--- config.mk ---
export PLATFORM = ihp-sg13g2
export DESIGN_NAME = profile_cache_counters
export DESIGN_NICKNAME = d
export VERILOG_FILES = /design/src/rtl/profile_cache_counters.sv
export SDC_FILE = /design/constraint.sdc
export NUM_CORES = 2
export LEC_CHECK = 0
export BUFFER_PORTS_ARGS = -buffer_cell sg13g2_buf_2
export CAP_MARGIN = 40
export CORE_MARGIN = 30
export CORE_UTILIZATION = 33
export DETAILED_ROUTE_END_ITERATION = 6
export PLACE_DENSITY = 0.53
export SETUP_SLACK_MARGIN = 0.2
export SLEW_MARGIN = 20
export SYNTH_ARGS = -nofsm -noshare
export SYNTH_HDL_FRONTEND = slang
export SYNTH_SLANG_ARGS = --single-unit
--- constraint.sdc ---
create_clock -name clk -period 9.8 [get_ports clk]
set_input_delay 0.98 -clock clk [delete_from_list [all_inputs] [get_ports clk]]
set_output_delay 0.98 -clock clk [all_outputs]
set_load 0.005 [all_outputs]
--- src/rtl/profile_cache_counters.sv ---
// Cache profiling counters: per-channel access/hit/miss-run statistics with
// manual or periodic snapshots and a registered snapshot read port.
module profile_cache_counters #(
  parameter int unsigned NUM_CH = 2,
  parameter int unsigned CNT_W  = 32,
  parameter int unsigned WINDOW = 0,
  localparam int unsigned CH_W  = (NUM_CH > 1) ? $clog2(NUM_CH) : 1
) (
  input  logic              clk,
  input  logic              rst,
  input  logic              en,
  input  logic [NUM_CH-1:0] ch_valid,
  input  logic [NUM_CH-1:0] ch_hit,
  input  logic              clear,
  input  logic              snap_req,
  input  logic              rd_en,
  input  logic [CH_W-1:0]   rd_ch,
  input  logic [1:0]        rd_sel,
  output logic [CNT_W-1:0]  rd_data,
  output logic              rd_valid,
  output logic              snap_done,
  output logic [NUM_CH-1:0] overflow
);

  localparam int unsigned WIN_W    = (WINDOW > 1) ? $clog2(WINDOW) : 1;
  localparam int unsigned WIN_LAST = (WINDOW > 0) ? WINDOW - 1 : 0;
  localparam logic [CNT_W-1:0] CNT_MAX = '1;

  logic [CNT_W-1:0] acc    [NUM_CH];
  logic [CNT_W-1:0] hits   [NUM_CH];
  logic [CNT_W-1:0] run    [NUM_CH];
  logic [CNT_W-1:0] maxrun [NUM_CH];
  logic [CNT_W-1:0] s_acc  [NUM_CH];
  logic [CNT_W-1:0] s_hits [NUM_CH];
  logic [CNT_W-1:0] s_max  [NUM_CH];

  logic [CNT_W-1:0] acc_c    [NUM_CH];
  logic [CNT_W-1:0] hits_c   [NUM_CH];
  logic [CNT_W-1:0] run_c    [NUM_CH];
  logic [CNT_W-1:0] maxrun_c [NUM_CH];
  logic [NUM_CH-1:0] sat_c;
  logic [WIN_W-1:0] win_cnt;
  logic auto_c;
  logic trig_c;
  logic [CNT_W-1:0] rd_mux_c;

  function automatic logic [CNT_W-1:0] sat_inc(input logic [CNT_W-1:0] v);
    return (v == CNT_MAX) ? v : v + CNT_W'(1);
  endfunction

  // Live counter values including this cycle's events, plus saturation flags
  always_comb begin
    for (int unsigned i = 0; i < NUM_CH; i++) begin
      acc_c[i]    = acc[i];
      hits_c[i]   = hits[i];
      run_c[i]    = run[i];
      maxrun_c[i] = maxrun[i];
      sat_c[i]    = 1'b0;
      if (en && ch_valid[i]) begin
        acc_c[i] = sat_inc(acc[i]);
        sat_c[i] = (acc[i] == CNT_MAX);
        if (ch_hit[i]) begin
          hits_c[i] = sat_inc(hits[i]);
          run_c[i]  = '0;
          sat_c[i]  = sat_c[i] | (hits[i] == CNT_MAX);
        end else begin
          run_c[i] = sat_inc(run[i]);
          sat_c[i] = sat_c[i] | (run[i] == CNT_MAX);
          if (run_c[i] > maxrun[i]) maxrun_c[i] = run_c[i];
        end
      end
    end
  end

  // Snapshot trigger: manual request or end of an enabled-cycle window
  always_comb begin
    auto_c = (WINDOW != 0) && en && (win_cnt == WIN_W'(WIN_LAST));
    trig_c = snap_req | auto_c;
  end

  // Read mux over the committed snapshot; out-of-range channels read zero
  always_comb begin
    rd_mux_c = '0;
    for (int unsigned i = 0; i < NUM_CH; i++) begin
      if (rd_ch == CH_W'(i)) begin
        case (rd_sel)
          2'd0:    rd_mux_c = s_acc[i];
          2'd1:    rd_mux_c = s_hits[i];
          2'd2:    rd_mux_c = s_max[i];
          default: rd_mux_c = (s_acc[i] >= s_hits[i]) ? s_acc[i] - s_hits[i] : '0;
        endcase
      end
    end
  end

  // Live counters, snapshot registers, window counter and sticky overflow
  always_ff @(posedge clk or posedge rst) begin
    if (rst) begin
      for (int unsigned i = 0; i < NUM_CH; i++) begin
        acc[i] <= '0; hits[i] <= '0; run[i] <= '0; maxrun[i] <= '0;
        s_acc[i] <= '0; s_hits[i] <= '0; s_max[i] <= '0;
      end
      win_cnt   <= '0;
      overflow  <= '0;
      snap_done <= 1'b0;
    end else if (clear) begin
      for (int unsigned i = 0; i < NUM_CH; i++) begin
        acc[i] <= '0; hits[i] <= '0; run[i] <= '0; maxrun[i] <= '0;
        s_acc[i] <= '0; s_hits[i] <= '0; s_max[i] <= '0;
      end
      win_cnt   <= '0;
      overflow  <= '0;
      snap_done <= 1'b0;
    end else begin
      overflow  <= overflow | sat_c;
      snap_done <= trig_c;
      if (trig_c) begin
        for (int unsigned i = 0; i < NUM_CH; i++) begin
          s_acc[i] <= acc_c[i];
          s_hits[i] <= hits_c[i];
          s_max[i] <= maxrun_c[i];
          acc[i] <= '0; hits[i] <= '0; run[i] <= '0; maxrun[i] <= '0;
        end
        win_cnt <= '0;
      end else begin
        for (int unsigned i = 0; i < NUM_CH; i++) begin
          acc[i]    <= acc_c[i];
          hits[i]   <= hits_c[i];
          run[i]    <= run_c[i];
          maxrun[i] <= maxrun_c[i];
        end
        if (en) win_cnt <= win_cnt + WIN_W'(1);
      end
    end
  end

  // Registered read port; data holds between reads and across clear
  always_ff @(posedge clk or posedge rst) begin
    if (rst) begin
      rd_data  <= '0;
      rd_valid <= 1'b0;
    end else if (clear) begin
      rd_valid <= 1'b0;
    end else begin
      rd_valid <= rd_en;
      if (rd_en) rd_data <= rd_mux_c;
    end
  end

endmodule

==> flow_results.xml <==
<?xml version="1.0" encoding="UTF-8"?>
<metrics>
  <group name="clock_network">
    <metric name="cts_num_sinks" unit="">484</metric>
    <metric name="post-cts-setup-buffers" unit="">0</metric>
    <metric name="clock_latency" unit="ps">340</metric>
    <metric name="cts_hold_buffers" unit="">0</metric>
    <metric name="postCtsResizedCells" unit="">0</metric>
    <metric name="cts_max_level" unit="">4</metric>
    <metric name="cts_made_buffers" unit="">78</metric>
    <metric name="cts.path.max_buffers" unit="">3</metric>
    <metric name="cts_tree" unit="">done</metric>
    <metric name="clock_tree.root_cell" unit="">sg13g2_buf_16</metric>
    <metric name="clk_transition_reported_paths" unit="ps">30</metric>
  </group>
  <group name="timing">
    <metric name="fin_crit_period" unit="ps">3950</metric>
    <metric name="report.final.setup_viol" unit="">0</metric>
    <metric name="setup_repair_after_global_routing_missed_its_margin" unit="">no</metric>
    <metric name="worst_pin_slew" unit="ps">637</metric>
    <metric name="timing.final.hold_violations" unit="">0</metric>
    <metric name="hold_ws" unit="ps">282</metric>
    <metric name="worst_slew_margin_rel" unit="%">74.6</metric>
    <metric name="slew_violations" unit="">0</metric>
    <metric name="clock.fmax" unit="GHz">0.253</metric>
    <metric name="setup_tns" unit="ps">0</metric>
    <metric name="fin_ws" unit="ps">5850</metric>
    <metric name="number_of_max_fanout_violations_in_the_final_report" unit="">1</metric>
    <metric name="finalClockSkew" unit="ps">17.6</metric>
    <metric name="final.period_utilization" unit="%">40.3</metric>
  </group>
  <group name="critical_path">
    <metric name="timing.critical_path.fanout_max" unit="">8</metric>
    <metric name="timing_worst_setup_path_type" unit="">reg -&gt; reg</metric>
    <metric name="endpoint_kind" unit="">flop</metric>
    <metric name="max_stage_delay" unit="ps">420</metric>
    <metric name="timing.critical_path.slowest_stage_cell" unit="">sg13g2_nor2_1</metric>
    <metric name="ff2ff_setup_slack" unit="ps">5850</metric>
    <metric name="cpMostUsedCell" unit="">sg13g2_buf_1</metric>
    <metric name="worstSetupStartpointType" unit="">flop</metric>
    <metric name="path_cells" unit="">nand4_1 -&gt; nor2_1 -&gt; nand4_1 -&gt; buf_1 -&gt; buf_1 -&gt; o21ai_1 -&gt; nand3_1 -&gt; a221oi_1 -&gt; and4_1 -&gt; nand3_1 -&gt; and2_1 -&gt; buf_1 -&gt; buf_1 -&gt; buf_1 -&gt; buf_1 -&gt; buf_1 -&gt; and4_1 -&gt; nor3_1</metric>
    <metric name="critical_path_arrival" unit="ps">4160</metric>
    <metric name="critPathRequiredTime" unit="ps">10010</metric>
  </group>
  <group name="die">
    <metric name="die_h" unit="um">489</metric>
    <metric name="design.core.area" unit="um2">183000</metric>
    <metric name="floorplan.tapcells" unit="">0</metric>
    <metric name="design.die.area" unit="um2">239000</metric>
    <metric name="effective_utilization_at_floorplan" unit="%">33.1</metric>
    <metric name="num_io_pins" unit="">49</metric>
    <metric name="floorplan.rows" unit="">113</metric>
    <metric name="floorplan.die.width" unit="um">489</metric>
  </group>
  <group name="placed_design">
    <metric name="post-place-cells" unit="">4183</metric>
    <metric name="globalplace.congestion" unit="">0.489</metric>
    <metric name="detailedPlacementHpwl" unit="um">114000</metric>
    <metric name="instance_area_at_placement" unit="um2">58600</metric>
    <metric name="port-buffer-count" unit="">48</metric>
    <metric name="pre_cts_slack" unit="ps">5890</metric>
  </group>
  <group name="power_and_ir_drop">
    <metric name="total_power_per_unit_cell_area" unit="nW/um2">79.3</metric>
    <metric name="power.total" unit="mW">4.94</metric>
    <metric name="irDropWorstVdd" unit="mV">2.50</metric>
    <metric name="cellLeakagePower" unit="nW">7780</metric>
  </group>
  <group name="cells_and_area">
    <metric name="layout.core_utilization" unit="%">34.1</metric>
    <metric name="highest_count_cells_in_the_layout_ignoring_fill_and_taps" unit="">484 x sg13g2_dfrbpq_1, 430 x sg13g2_nor2_1, 381 x sg13g2_nand2_1</metric>
    <metric name="drive_gt1_share" unit="%">3.82</metric>
    <metric name="final-instance-count-excl-fill" unit="">4265</metric>
    <metric name="area_growth" unit="%">2.82</metric>
    <metric name="layout.cell_area.non_filler" unit="um2">62300</metric>
    <metric name="antenna_cells" unit="">0</metric>
    <metric name="fill_cells" unit="">12000</metric>
    <metric name="final_net_count" unit="">4276</metric>
    <metric name="layout_commonest_cell" unit="">sg13g2_dfrbpq_1</metric>
  </group>
  <group name="drt">
    <metric name="routed_via_density" unit="">6.89</metric>
    <metric name="drtIter0Drc" unit="">1489</metric>
    <metric name="antenna_nets_post_route" unit="">0</metric>
    <metric name="routed.top_layer" unit="">Metal5</metric>
    <metric name="detail_route.first_pass.iterations" unit="">5</metric>
    <metric name="metal2Wirelength" unit="um">71600</metric>
    <metric name="routed_wirelength" unit="um">144000</metric>
    <metric name="wl_metal4" unit="um">3530</metric>
    <metric name="total_via_count_in_the_routed_design" unit="">29400</metric>
    <metric name="route.metal3.wl" unit="um">68500</metric>
    <metric name="remaining_drc_errors" unit="">0</metric>
    <metric name="wire_per_inst" unit="um">33.7</metric>
  </group>
  <group name="hold_path">
    <metric name="hp-class" unit="">reg -&gt; reg</metric>
  </group>
  <group name="yosys">
    <metric name="yosys.cell_types.count" unit="">38</metric>
    <metric name="synthesis.instances" unit="">4332</metric>
    <metric name="post_synth_mux_area_share" unit="%">2.66</metric>
    <metric name="yosysSeqAreaShare" unit="%">39.1</metric>
    <metric name="syn-mean-instance-area" unit="um2">14.0</metric>
    <metric name="mappedNetlistNets" unit="">4345</metric>
    <metric name="synth-compound-area-share" unit="%">16.8</metric>
    <metric name="synthXorXnorAreaFrac" unit="%">4.74</metric>
    <metric name="synth_comb_area_leader" unit="">simple AND/OR/NAND/NOR gates</metric>
    <metric name="yosysWarningCount" unit="">1</metric>
    <metric name="synth.ff_latch_count" unit="">484</metric>
    <metric name="post_synth_and_or_nand_nor_area_fraction" unit="%">26.7</metric>
    <metric name="netlist_area" unit="um2">60600</metric>
  </group>
  <group name="global_route">
    <metric name="grt_antenna_before_repair" unit="">1</metric>
    <metric name="grt_start_max_net_pins" unit="">17</metric>
    <metric name="grt_overflow" unit="">0</metric>
    <metric name="track_usage" unit="%">7.68</metric>
    <metric name="vias_in_the_first_global_route" unit="">30000</metric>
    <metric name="grt_first_pass_wirelength" unit="um">216000</metric>
  </group>
  <group name="run_status">
    <metric name="status" unit="">finished, violations left</metric>
    <metric name="violations" unit="">max-fanout violations</metric>
  </group>
  <group name="job">
    <metric name="max_cap_violations" unit="">0</metric>
  </group>
</metrics>
-- power breakdown --
group	switching (mW)	internal, mW
Clock	0.650	1.20
Sequential	0.0279	2.72
Combinational	0.224	0.112
Total	0.901	4.03
-- routing by layer --
metal / GRT usage (%) / vias to the layer above
Metal2: 17.7 / 13900
Metal5: 0 / -
Metal1: - / 14900
Metal4: 0.0851 / 2
Metal3: 13.4 / 550
-- layout make-up --
cell class	count	area (um2)	area share (%)
inverter	163	887	1.42
timing repair buffer	428	3190	5.12
clock buffer	81	3670	5.90
sequential	484	23700	38.0
multi-input combinational	3108	30900	49.5
clock inverter	1	10.9	0.0175
-- flip-flops by register name, summed over array words and instances, names as in the netlist --
name	count
acc	64
hits	64
maxrun	64
run	64
s_acc	64
s_hits	64
s_max	64
rd_data	32
overflow	2
rd_valid	1
snap_done	1
-- logic make-up after synthesis --
| logic type | after synthesis |
|---|---|
| AO/OA/AOI/OAI | 1004 |
| XOR/XNOR | 198 |
| buffers and inverters | 740 |
| flip-flops | 484 |
| multiplexers | 89 |
| AND/OR/NAND/NOR | 1817 |
-- worst paths after layout --
kind,startpoint,to,depth (start not counted)
worst max-delay path,run[35],maxrun[38],18
worst min-delay path,rd_data[4],rd_data[4],2
worst max register to register,run[35],maxrun[38],18
worst min register to register,rd_data[4],rd_data[4],2
max in group asynchronous,rst,run[3],9
min in group asynchronous,rst,run[44],2
-- worst max-delay path: cells and delay by family, from the launching register on --
kind / cells / cell delay, ps
compound gates: 2 / 300
simple gates: 9 / 2010
buf+inv: 7 / 1240
flops: 1 / 260
-- Yosys cell counts (all sizes together) --
library cell	number	area (um2)
nand3	146	1320
or2	48	437
nand2	381	2770
nand2b	114	1040
o21ai	372	3370
xnor2	138	2000
mux2	89	1610
nor2	434	3160
a221oi	109	1580
nor4	57	773
xor2	60	871
nor3	115	1100
nor2b	113	1030
a21o	93	1180
or3	20	254
and2	162	1470
nand4	92	1000
and3	52	660
nand3b	23	292
inv	163	887
and4	47	682
buf	577	5170
a21oi	363	3310
or4	13	189
dfrbpq	484	23700
a22oi	67	727
No activity file was read; power rests on OpenSTA's default activity.
